### src/rtl/bcd_counter_n.sv
// -----------------------------------------------------------------------------
// bcd_counter_n
//
// Purpose:
//   Multi-digit BCD up/down counter built from DIGITS cascaded decades.
//   Supports count enable, direction, synchronous parallel load with BCD
//   validation, wrap or saturate behaviour at the limit, and registered
//   one-cycle carry/borrow and load-error pulses.
//
// Parameters:
//   DIGITS    number of BCD decades (1..8); cnt is 4*DIGITS bits wide
//   WRAP      1: wrap 99..9 <-> 00..0 with a co pulse; 0: saturate at limit
//
// Ports:
//   clk       in   1          rising-edge clock
//   rst       in   1          asynchronous, active-low reset
//   en        in   1          count enable
//   up        in   1          direction: 1 = increment, 0 = decrement
//   load      in   1          synchronous parallel load request (wins over en)
//   load_val  in   4*DIGITS   BCD load value; digit i in bits [4i+3:4i]
//   cnt       out  4*DIGITS   registered BCD count; digit 0 least significant
//   co        out  1          registered one-cycle carry/borrow pulse on wrap
//   at_limit  out  1          combinational: all-9s when up=1, all-0s when up=0
//   err       out  1          registered one-cycle pulse on a rejected load
// -----------------------------------------------------------------------------
module bcd_counter_n #(
   parameter int DIGITS = 2,
   parameter int WRAP   = 1
) (
   input  logic                  clk,
   input  logic                  rst,
   input  logic                  en,
   input  logic                  up,
   input  logic                  load,
   input  logic [4*DIGITS-1:0]   load_val,
   output logic [4*DIGITS-1:0]   cnt,
   output logic                  co,
   output logic                  at_limit,
   output logic                  err
);

   localparam int W = 4 * DIGITS;
   localparam logic [W-1:0] ALL_NINES = {DIGITS{4'h9}};

   logic [W-1:0]      cnt_q;
   logic              co_q;
   logic              err_q;

   // Per-digit status of the current count and of the load value.
   logic [DIGITS-1:0] dig_is9;
   logic [DIGITS-1:0] dig_is0;
   logic [DIGITS-1:0] lv_ok;

   // Ripple enables: digit i moves only when every lower digit is at its
   // rollover value (9 going up, 0 going down). Digit 0 always moves.
   logic [DIGITS-1:0] low_all9;
   logic [DIGITS-1:0] low_all0;

   logic [W-1:0]      cnt_inc;
   logic [W-1:0]      cnt_dec;

   logic              all9;
   logic              all0;
   logic              load_ok;

   genvar i;
   generate
      for (i = 0; i < DIGITS; i++) begin : g_digit
         assign dig_is9[i] = (cnt_q[4*i +: 4] == 4'd9);
         assign dig_is0[i] = (cnt_q[4*i +: 4] == 4'd0);
         assign lv_ok[i]   = (load_val[4*i +: 4] <= 4'd9);

         if (i == 0) begin : g_first
            assign low_all9[i] = 1'b1;
            assign low_all0[i] = 1'b1;
         end else begin : g_rest
            assign low_all9[i] = low_all9[i-1] & dig_is9[i-1];
            assign low_all0[i] = low_all0[i-1] & dig_is0[i-1];
         end

         // Incremented and decremented digit; a digit only ever holds 0..9,
         // so the 9->0 and 0->9 cases are the only rollovers needed.
         always_comb begin
            cnt_inc[4*i +: 4] = cnt_q[4*i +: 4];
            if (low_all9[i]) begin
               if (dig_is9[i]) cnt_inc[4*i +: 4] = 4'd0;
               else            cnt_inc[4*i +: 4] = cnt_q[4*i +: 4] + 4'd1;
            end
         end

         always_comb begin
            cnt_dec[4*i +: 4] = cnt_q[4*i +: 4];
            if (low_all0[i]) begin
               if (dig_is0[i]) cnt_dec[4*i +: 4] = 4'd9;
               else            cnt_dec[4*i +: 4] = cnt_q[4*i +: 4] - 4'd1;
            end
         end
      end
   endgenerate

   assign all9     = &dig_is9;
   assign all0     = &dig_is0;
   assign load_ok  = &lv_ok;

   // Depends on the live direction input, not on en.
   assign at_limit = up ? all9 : all0;

   // co and err default to 0 on every edge so each is a single-cycle pulse.
   // A rejected load leaves the count untouched.
   always_ff @(posedge clk or negedge rst) begin
      if (!rst) begin
         cnt_q <= '0;
         co_q  <= 1'b0;
         err_q <= 1'b0;
      end else begin
         co_q  <= 1'b0;
         err_q <= 1'b0;
         if (load) begin
            if (load_ok) cnt_q <= load_val;
            else         err_q <= 1'b1;
         end else if (en) begin
            if (at_limit) begin
               if (WRAP != 0) begin
                  cnt_q <= up ? '0 : ALL_NINES;
                  co_q  <= 1'b1;
               end
            end else begin
               cnt_q <= up ? cnt_inc : cnt_dec;
            end
         end
      end
   end

   assign cnt = cnt_q;
   assign co  = co_q;
   assign err = err_q;

endmodule

### config.mk
export PLATFORM = asap7
export DESIGN_NAME = bcd_counter_n
export DESIGN_NICKNAME = d
export VERILOG_FILES = /design/src/rtl/bcd_counter_n.sv
export SDC_FILE = /design/constraint.sdc
export NUM_CORES = 1
export LEC_CHECK = 0
export ABC_AREA = 1
export BUFFER_PORTS_ARGS = -buffer_cell BUFx2_ASAP7_75t_R
export CORE_MARGIN = 1.2
export CORE_UTILIZATION = 35
export CORNER = BC
export CTS_BUF_LIST = BUFx8_ASAP7_75t_R BUFx16f_ASAP7_75t_R
export DETAILED_ROUTE_END_ITERATION = 12
export PLACE_DENSITY = 0.61
export SYNTH_ARGS = -nofsm -noshare
export SYNTH_HDL_FRONTEND = slang
export SYNTH_SLANG_ARGS = --single-unit
### constraint.sdc
# times in ps, capacitances in fF
create_clock -name clk -period 320 [get_ports clk]
set_input_delay 48 -clock clk [delete_from_list [all_inputs] [get_ports clk]]
set_output_delay 48 -clock clk [all_outputs]
set_load 5 [all_outputs]
==> results of run 1 <==
[synth_stat cells, drive strengths merged]
cell / n
OAI21: 14
OAI22: 1
NAND2: 18
DFFASRHQN: 10
OA21: 1
NOR2: 22
AOI211: 1
INV: 20
TIEHI: 1
AO21: 6
BUF: 7
AND2: 7
AND3: 2
XOR2: 2
AOI21: 19
NAND3: 3
NOR3: 1
[logic make-up (layout without fill, tap and decap cells)]
family | after synthesis | count (layout)
AO/OA/AOI/OAI | 42 | 42
XOR/XNOR | 2 | 2
buffers and inverters | 27 | 47
flip-flops | 10 | 10
other | 1 | 10
AND/OR/NAND/NOR | 53 | 53
[critical path: stages, from the launching register on]
cell and delay (ps):
DFFASRHQNx1 61, NAND2x1 26, NOR2x1 19, AO21x1 21, AND3x4 18, BUFx2 19
[path summary, 6_finish.rpt]
check                      endpoint  cells after the start         from
hold reg to reg              cnt[2]                      3       cnt[2]
max in group asynchronous    cnt[2]                      1          rst
setup reg to reg             cnt[4]                      7       cnt[0]
setup / recovery           at_limit                      5       cnt[5]
min in group clk             cnt[1]                      3  load_val[1]
hold / removal               cnt[6]                      1          rst
[per-stage QoR]
stage	power (mW)	setup WS [ps]	hold WS (ps)	util (%)
floorplan	0.214	137	31.1	-
global placement	0.232	106	52.7	43.4
detailed placement	0.233	105	52.6	43.4
CTS	0.307	75.3	16.2	45.0
global route	0.317	68.1	16.6	45.0
finish	0.305	74.2	16.0	45.0
[cell type report]
| class | instances | area [µm²] |
|---|---|---|
| flip-flops and latches | 10 | 3.79 |
| inverters | 20 | 1.06 |
| fillers | 237 | 24.0 |
| clock buffers | 4 | 0.700 |
| repair buffers | 23 | 1.68 |
| well taps | 48 | 1.40 |
| multi-input cells | 97 | 10.6 |
| tie cells | 10 | 0.437 |
[flip-flops by register name, indices dropped and copies added, names as in the netlist]
name	cells
cnt	8
co	1
err	1
[report_power, final]
part | total (mW) | switching (mW) | internal [mW]
clock | 0.0737 | 0.0175 | 0.0562
sequential | 0.0764 | 0.0232 | 0.0531
combinational | 0.155 | 0.0995 | 0.0558
[layer usage]
| layer | up-vias | GRT usage (%) | wire length [µm] |
|---|---|---|---|
| M5 | 0 | 1.87 | 11 |
| M7 | - | 0 | 0 |
| M2 | 613 | 10.7 | 123 |
| M3 | 56 | 10.0 | 158 |
| M6 | 0 | 0 | 0 |
| M1 | 474 | - | - |
| M4 | 16 | 1.13 | 19 |
==> results by group, run 1 <==
Clock network
  – Root buffer cell: BUFx8
  – Worst-skew pair later-pin latency: 32 ps
  – CTS tree: done
  – Worst-path clk slew: 8 ps
  – Postcts setup bufs: 0
  – Post-CTS sizing: 0
  – Clk sinks: 10
  – Post-CTS Hold Buffers: 0
  – CTS max path bufs: 2
  – H-tree level count: 1
  – TritonCTS buffer count: 3

Pwr
  – Pwr dens: 15500 nW/µm²
  – Leak Pwr: 9.82 nW
  – Peak VDD IR: 2.45 mV

Synthesis
  – Synthesized instance count: 135
  – Simple-Gate Fraction of Synth Area: 33.8%
  – Sequential area share after synthesis: 23.3%
  – Main combinational cell family by area after synthesis: simple AND/OR/NAND/NOR gates
  – Fraction of the mapped netlist area in adder cells: 0%
  – Xor-xnor portion of the synthesized cell area: 1.97%
  – Area fraction of the dominant cell type after synthesis: 23.3%
  – FF+latch count, synth: 10
  – Cell taking the most area after synthesis: DFFASRHQNx1
  – Compound-Gate Fraction of Synth Area: 29.5%
  – Synthesized area: 16.3 µm²
  – Netlist cell types: 27
  – Dominant cells by area after synthesis: DFFASRHQNx1 (23%), AOI21x1 (14%), NOR2x1 (11%)
  – Avg Cell Area, Syn: 0.121 µm²
  – Yosys warns: 1

Outcome
  – Outcome: complete, no violations

Timing
  – Fmax: 4070 MHz
  – Final Setup Violations: 0
  – Max Slew Vio Count: 0
  – Tmin final: 246 ps
  – Fin crit share: 76.8%
  – Slew margin rel.: 81.3%
  – Final TNS setup: 0 ps
  – Final hold violation count: 0
  – Worst Clk Skew: 0.709 ps
  – Worst-margin pin slew: 59.9 ps
  – Unrepaired setup endpoints after global routing: false

Die
  – Site Rows: 24
  – Die width: 9.22 µm
  – CORE AREA: 43.7 µm²
  – Die Y-Extent: 9.22 µm
  – Io pins: 24
  – Initial Util: 37.2%
  – DIE AREA: 85.0 µm²

Place
  – Placed inst area: 19.0 µm²
  – IO buf count: 23
  – Placed cells: 208
  – GPL Wtd Cong: 0.472
  – Hpwl dp: 278 µm

Detailed routing
  – Final wirelength: 313 µm
  – Final ANT Viol Nets: 0
  – Avg WL per Cell: 1.48 µm
  – DRC: 0
  – TritonRoute pass-1 iters: 2
  – Via density per instance: 5.47
  – DR iter-0 viols: 9
  – Vias post-DR: 1159

Global route
  – GR Util All Layers: 4.91%
  – Largest net degree at the start of global routing: 14
  – Vias in the first global route: 1188
  – GRT overflow: 0
  – First-pass GRT wire length: 544 µm

Final layout
  – Syn-to-layout area delta: 20.9%
  – Diodes inserted: 0
  – Final #Nets: 178
  – Commonest non-fill, non-tap cell in the layout: BUFx2
  – Post-Layout Cell Count: 212
  – Post-route design area: 19.7 µm²
  – Most frequent cells in the layout: BUFx2 (23), NOR2x1 (20), AOI21x1 (19)
  – Share of cells above drive strength 1: 32.9%

Critical path
  – Element type at the critical path end: primary output
  – Crit path DAT: 198 ps
  – CP Launch Type: register
  – Setup Crit Path Kind: reg -> out
  – Crit path max fanout: 6
  – FF-to-FF setup slack: 140 ps
  – Crit path required time: 272 ps

Hold path
  – HP Class: in -> async

Job
  – Maxcap violations: 0
No activity file was read; power rests on OpenSTA's default activity.
==> run 2: changes to the inputs <==
--- a/config.mk
+++ b/config.mk
@@ -5,14 +5,14 @@
 export SDC_FILE = /design/constraint.sdc
 export NUM_CORES = 1
 export LEC_CHECK = 0
-export ABC_AREA = 1
+export ABC_AREA = 0
 export BUFFER_PORTS_ARGS = -buffer_cell BUFx2_ASAP7_75t_R
 export CORE_MARGIN = 1.2
 export CORE_UTILIZATION = 35
 export CORNER = BC
 export CTS_BUF_LIST = BUFx8_ASAP7_75t_R BUFx16f_ASAP7_75t_R
 export DETAILED_ROUTE_END_ITERATION = 12
-export PLACE_DENSITY = 0.61
+export PLACE_DENSITY = 0.64
 export SYNTH_ARGS = -nofsm -noshare
 export SYNTH_HDL_FRONTEND = slang
 export SYNTH_SLANG_ARGS = --single-unit
==> constraint.sdc (replaced) <==
# times in ps, capacitances in fF
create_clock -name clk -period 207 [get_ports clk]
set_input_delay 31.05 -clock clk [delete_from_list [all_inputs] [get_ports clk]]
set_output_delay 31.05 -clock clk [all_outputs]
set_load 5 [all_outputs]
==> results by group, run 2 <==
Timing
  – Final hold violation count: 0 (unchanged)
  – Slew margin rel.: 74.9% (-6.4 points)
  – Worst Clk Skew: 0.482 ps (-0.227 ps)
  – Final WS setup: -6.14 ps (-80.4 ps)
  – Unrepaired setup endpoints after global routing: true
  – Fmax: 4690 MHz
  – Tmin final: 213 ps
  – Fin crit share: 103%
  – Worst-margin pin slew: 80.4 ps (+20.5 ps)
  – Worst hold slack: 10.9 ps (-5.06 ps)
  – Max Slew Vio Count: 0 (unchanged)
  – Final Setup Violations: 1 (+1)

Place
  – Placed inst area: 17.5 µm² (-8.1%)
  – Hpwl dp: 256 µm (-8.0%)
  – Placed cells: 189 (-9.1%)
  – GPL Wtd Cong: 0.485 (+2.9%)
  – IO buf count: 23 (unchanged)

Detailed routing
  – DRC: 0 (unchanged)
  – Routed wl M3: 159 µm (+0.63%)
  – TritonRoute pass-1 iters: 2 (unchanged)
  – M2 Wirelength: 118 µm (-4.1%)
  – Final wirelength: 323 µm (+3.2%)
  – Via density per instance: 6.30 (+15%)
  – Routed length on M4: 26 µm (+37%)
  – Final ANT Viol Nets: 0 (unchanged)
  – DR iter-0 viols: 10 (+1)
  – Vias post-DR: 1248 (+7.7%)
  – Avg WL per Cell: 1.63 µm (+10%)

Global route
  – First-pass GRT wire length: 509 µm (-6.4%)
  – Vias in the first global route: 1084 (-8.8%)
  – Largest net degree at the start of global routing: 12 (-2)
  – GRT overflow: 0 (unchanged)
  – GR Util All Layers: 5.16% (+0.25 points)

Synthesis
  – Cell taking the most area after synthesis: DFFASRHQNx1
  – Synthesized area: 14.1 µm² (-13%)
  – Dominant cells by area after synthesis: DFFASRHQNx1 (27%), OA211x2 (6.6%), OR3x1 (5.0%)
  – Top_reg_cell synth: DFFASRHQNx1
  – Fraction of the mapped netlist area in adder cells: 0% (unchanged)
  – Simple-Gate Fraction of Synth Area: 27.7% (-6.2 points)
  – Yosys warns: 1 (unchanged)
  – Sequential area share after synthesis: 26.9% (+3.6 points)
  – List of most frequent post-synthesis cells: DFFASRHQNx1 (10), OA211x2 (8), OR3x1 (8)
  – Xor-xnor portion of the synthesized cell area: 3.62% (+1.6 points)
  – Synthesized instance count: 109 (-19%)
  – Netlist cell types: 38 (+41%)
  – Main combinational cell family by area after synthesis: simple AND/OR/NAND/NOR gates
  – Post-synth ARST share: 100% (unchanged)
  – Area fraction of the dominant cell type after synthesis: 26.9% (+3.6 points)
  – FF+latch count, synth: 10 (unchanged)
  – Top-count cell post-synth: DFFASRHQNx1
  – Compound-Gate Fraction of Synth Area: 26.7% (-2.8 points)
  – Avg Cell Area, Syn: 0.129 µm² (+7.3%)

Critical path
  – CP Launch Type: register
  – Crit path DAT: 182 ps (-16 ps)
  – R2R depth: 6 (-1)
  – Setup Crit Path Kind: reg -> out
  – Element type at the critical path end: primary output
  – Crit path required time: 176 ps (-96 ps)
  – Crit path max fanout: 3 (-3)

Die
  – CORE AREA: 37.2 µm² (-15%)
  – Die width: 8.75 µm (-5.1%)
  – Site Rows: 22 (-8.3%)
  – Initial Util: 37.9% (+0.70 points)
  – DIE AREA: 76.6 µm² (-10%)
  – Die Y-Extent: 8.75 µm (-5.1%)
  – Io pins: 24 (unchanged)

Clock network
  – TritonCTS buffer count: 3 (unchanged)
  – H-tree level count: 1 (unchanged)
  – Clk sinks: 10 (unchanged)
  – CTS tree: done
  – Root buffer cell: BUFx8
  – Worst-skew pair later-pin latency: 32 ps (about the same)
  – Worst-path clk slew: 9 ps (about the same)
  – CTS max path bufs: 2 (unchanged)

Final layout
  – Diodes inserted: 0 (unchanged)
  – Final core occ: 50.1% (+5.1 points)
  – Fillers: 209 (-12%)
  – Final #Nets: 168 (-5.6%)
  – Commonest non-fill, non-tap cell in the layout: BUFx2
  – Most frequent cells in the layout: BUFx2 (23), BUFx3 (15), DFFASRHQNx1 (10), TIEHIx1 (10)
  – Post-route design area: 18.6 µm² (-5.3%)
  – Syn-to-layout area delta: 32.1%
  – Share of cells above drive strength 1: 51.9% (+19 points)
  – Number of flip-flops in the largest register: 8 (unchanged)
  – Post-Layout Cell Count: 198 (-6.6%)

Pwr
  – Peak VDD IR: 6.37 mV (+160%)
  – Leak Pwr: 10.6 nW (+8.0%)
  – Pwr dens: 26200 nW/µm² (+69%)

Hold path
  – HP Class: in -> async

Outcome
  – Outcome: finished with violations
  – Failing checks: setup timing

Job
  – Maxcap violations: 0 (unchanged)
-- run 2: worst paths after layout --
check / end / slack (ps) / from
min in group clk: cnt[4] / 27 / load_val[4]
max in group asynchronous: cnt[2] / 186 / rst
hold / removal: cnt[6] / 11 / rst
setup / recovery: at_limit / -6 / cnt[0]
hold reg to reg: cnt[1] / 51 / cnt[1]
setup reg to reg: cnt[1] / 22 / cnt[0]
-- run 2: critical path, cell delays in order (launching register included) --
cell and delay [ps]:
DFFASRHQNx1 54, INVx5 8, AND4x1 23, OA21x2 19
AND4x2 29, BUFx6f 15
-- run 2: area by class of cell --
type,count,area [µm²],share of cell area (%)
Multi-Input combinational cell,75,8.18,43.9
Sequential cell,10,3.79,20.3
Timing Repair Buffer,40,3.28,17.6
Tap cell,44,1.28,6.88
Inverter,15,0.977,5.24
Clock buffer,4,0.700,3.75
Tie cell,10,0.437,2.35
-- run 2: metrics by stage --
stage / setup WS, ps / setup TNS [ps] / power, mW
2_1_floorplan: 13.2 / 0 / 0.326
3_3_place_gp: 17.6 / 0 / 0.363
3_5_place_dp: 15.4 / 0 / 0.364
4_1_cts: -8.65 / -8.65 / 0.486
5_1_grt: -10.0 / -10.0 / 0.503
6_report: -6.14 / -6.14 / 0.488
-- run 2: per-layer routing --
layer	global-route usage (%)	part of all wire, %
M5	2.60	5.6
M3	10.3	49
M4	1.28	8.0
M6	0	0
M7	0	0
M2	10.9	37
-- run 2: power breakdown --
part | total (mW) | internal (mW) | switching, mW | leakage [nW]
combinational | 0.261 | 0.128 | 0.133 | 8.84
clock | 0.117 | 0.0869 | 0.0303 | 0.609
sequential | 0.110 | 0.0838 | 0.0261 | 1.16
total | 0.488 | 0.299 | 0.190 | 10.6
-- run 2: kinds of logic after synthesis --
family,count (synthesis)
buffers and inverters,23
AND/OR/NAND/NOR,41
XOR/XNOR,3
flip-flops,10
other,1
AO/OA/AOI/OAI,31
-- run 2: timing repair --
action,in CTS,in global routing
gates resized for setup,3,0
hold buffers,1,0
pin swaps,0,1
setup buffers,3,1
endpoints found under the setup margin,1,1
hold endpoints to repair,2,0
==> run 3: changes to the inputs <==
--- a/config.mk
+++ b/config.mk
@@ -12,7 +12,6 @@
 export CORNER = BC
 export CTS_BUF_LIST = BUFx8_ASAP7_75t_R BUFx16f_ASAP7_75t_R
 export DETAILED_ROUTE_END_ITERATION = 12
-export PLACE_DENSITY = 0.64
 export SYNTH_ARGS = -nofsm -noshare
 export SYNTH_HDL_FRONTEND = slang
 export SYNTH_SLANG_ARGS = --single-unit
==> results by group, run 3 (synthesis results as in run 2) <==
Outcome
  – Outcome: finished with violations
  – Failing checks: hold timing, setup timing

Detailed routing
  – Via density per instance: 6.28 (-0.38%)
  – Final wirelength: 327 µm (+1.2%)
  – Routed length on M4: 32 µm (+23%)
  – TritonRoute pass-1 iters: 3 (+1)
  – Avg WL per Cell: 1.66 µm (+1.8%)
  – Vias post-DR: 1237 (-0.88%)
  – Routed wl M3: 164 µm (+3.1%)
  – DR iter-0 viols: 43 (+33)
  – Final ANT Viol Nets: 0 (unchanged)
  – M2 Wirelength: 111 µm (-5.9%)
  – DRC: 0 (unchanged)

Clock network
  – CTS tree: done
  – Worst-skew pair later-pin latency: 32 ps (about the same)
  – Worst-path clk slew: 9 ps (about the same)
  – Root buffer cell: BUFx8
  – H-tree level count: 1 (unchanged)
  – CTS max path bufs: 2 (unchanged)
  – TritonCTS buffer count: 3 (unchanged)
  – Clk sinks: 10 (unchanged)

Die
  – Die Y-Extent: 8.75 µm (unchanged)
  – Die width: 8.75 µm (unchanged)
  – CORE AREA: 37.2 µm² (unchanged)
  – Initial Util: 37.9% (unchanged)
  – Site Rows: 22 (unchanged)
  – DIE AREA: 76.6 µm² (unchanged)
  – Io pins: 24 (unchanged)

Place
  – IO buf count: 23 (unchanged)
  – GPL Wtd Cong: 0.484 (-0.31%)
  – Placed cells: 189 (unchanged)
  – Hpwl dp: 263 µm (+2.9%)

Timing
  – Worst Clk Skew: 0.839 ps (+0.357 ps)
  – Worst hold slack: -0.787 ps (-11.7 ps)
  – Tmin final: 216 ps (+2.86 ps)
  – Worst-margin pin slew: 65.0 ps (-15.4 ps)
  – Final hold violation count: 8 (+8)
  – Unrepaired setup endpoints after global routing: true
  – Fin crit share: 104% (+1.4 points)
  – Max Slew Vio Count: 0 (unchanged)
  – Final WS setup: -9.00 ps (-2.86 ps)
  – Fmax: 4630 MHz (-1.3%)
  – Final Setup Violations: 1 (unchanged)
  – Slew margin rel.: 79.7% (+4.8 points)

Pwr
  – Clk pwr share: 23.9% (about the same)
  – Leak Pwr: 10.5 nW (-1.2%)
  – Pwr dens: 26300 nW/µm² (+0.42%)
  – Sw Pwr: 0.189 mW (-0.21%)
  – Sw frac: 38.9% (about the same)
  – P_int: 0.298 mW (-0.33%)
  – Register share of total power: 22.0% (-0.5 points)
  – Power share of the combinational group: 54.1% (+0.6 points)
  – Peak VDD IR: 7.37 mV (+16%)

Final layout
  – Share of cells above drive strength 1: 51.6% (-0.31 points)
  – Diodes inserted: 0 (unchanged)
  – Final #Nets: 167 (-0.60%)
  – Number of flip-flops in the largest register: 8 (unchanged)
  – Fillers: 211 (+0.96%)
  – Register area: 3.79 µm² (unchanged)
  – Final core occ: 49.8% (-0.35 points)
  – Area of the multi-input gates: 8.18 µm² (unchanged)
  – Syn-to-layout area delta: 31.2%
  – Most frequent cells in the layout: BUFx2 (22), BUFx3 (16), DFFASRHQNx1 (10), TIEHIx1 (10)
  – Commonest non-fill, non-tap cell in the layout: BUFx2
  – Post-Layout Cell Count: 197 (-0.51%)

Critical path
  – Setup Crit Path Kind: reg -> out
  – Critical Path Max Stage Delay: 54 ps (about the same)
  – Crit path max fanout: 3 (unchanged)
  – FF-to-FF setup slack: 27 ps (+5 ps)
  – Worst r2r dst: cnt[5]
  – CP Launch Type: register
  – Crit path required time: 176 ps (about the same)
  – Critical path, cell by cell: INVx5 -> AND4x1 -> OA21x2 -> AND4x2 -> BUFx6f
  – Element type at the critical path end: primary output
  – R2R depth: 6 (unchanged)
  – Crit path DAT: 185 ps (+3 ps)
  – Slowest-stage cell, CP: DFFASRHQNx1
  – Reg-to-reg startpoint: cnt[0]

Global route
  – First-pass GRT wire length: 513 µm (+0.79%)
  – Largest net degree at the start of global routing: 12 (unchanged)
  – Vias in the first global route: 1071 (-1.2%)
  – GRT overflow: 0 (unchanged)
  – GR Util All Layers: 5.28% (+0.11 points)

Hold path
  – HP Class: in -> async

Job
  – Maxcap violations: 0 (unchanged)
[run 3: power groups by stage]
stage | sequential (mW) | combinational (mW) | clock, mW
floorplan | 0.0974 | 0.229 | 0
global placement | 0.108 | 0.252 | 0
detailed placement | 0.108 | 0.255 | 0
CTS | 0.107 | 0.261 | 0.117
global route | 0.109 | 0.274 | 0.120
finish | 0.107 | 0.264 | 0.116
[run 3: worst max-delay path by stage]
stage | to | slack, ps | start
after detailed placement | at_limit | 19 | cnt[0]
after CTS | at_limit | -8 | cnt[0]
after global routing | at_limit | -13 | cnt[0]
after floorplan | at_limit | 13 | cnt[3]
final | at_limit | -9 | cnt[0]
after global placement | at_limit | 20 | cnt[0]
[run 3: final cells by class]
cell class	instances	share of cell area, %
clock buffers	4	3.78
inverters	15	5.28
well taps	44	6.93
multi-input cells	75	44.2
flip-flops and latches	10	20.5
repair buffers	39	17.0
tie cells	10	2.36
[run 3: routing by layer]
layer  global-route usage [%]  part of all wire [%]
M2                       11.6                    34
M7                          0                     0
M5                       2.27                   5.8
M6                          0                     0
M3                       10.1                    50
M4                       1.81                   9.8
[run 3: stage by stage]
step / hold slack [ps] / setup WS, ps / total power, mW / TNS [ps] / instance area (µm²)
final: -0.787 / -9.00 / 0.487 / -9.00 / 18.5
after floorplan: 14.1 / 13.2 / 0.326 / 0 / 14.5
after detailed placement: 35.8 / 18.7 / 0.363 / 0 / 17.4
after CTS: 0.0410 / -8.47 / 0.485 / -8.47 / 18.4
after global placement: 35.7 / 20.2 / 0.360 / 0 / 17.4
after global routing: 0.244 / -13.0 / 0.503 / -13.0 / 18.5
[run 3: worst max-delay path: cells and delay by family (launching register included)]
| kind | cells | cell delay, ps |
|---|---|---|
| flip-flops | 1 | 54 |
| AO/OA/AOI/OAI | 1 | 19 |
| buffers and inverters | 2 | 24 |
| AND/OR/NAND/NOR | 2 | 54 |
[run 3: repair_timing]
item | CTS | global route
setup buffers | 3 | 1
hold buffers | 0 | 0
endpoints found under the setup margin | 1 | 1
gates resized for setup | 3 | 0
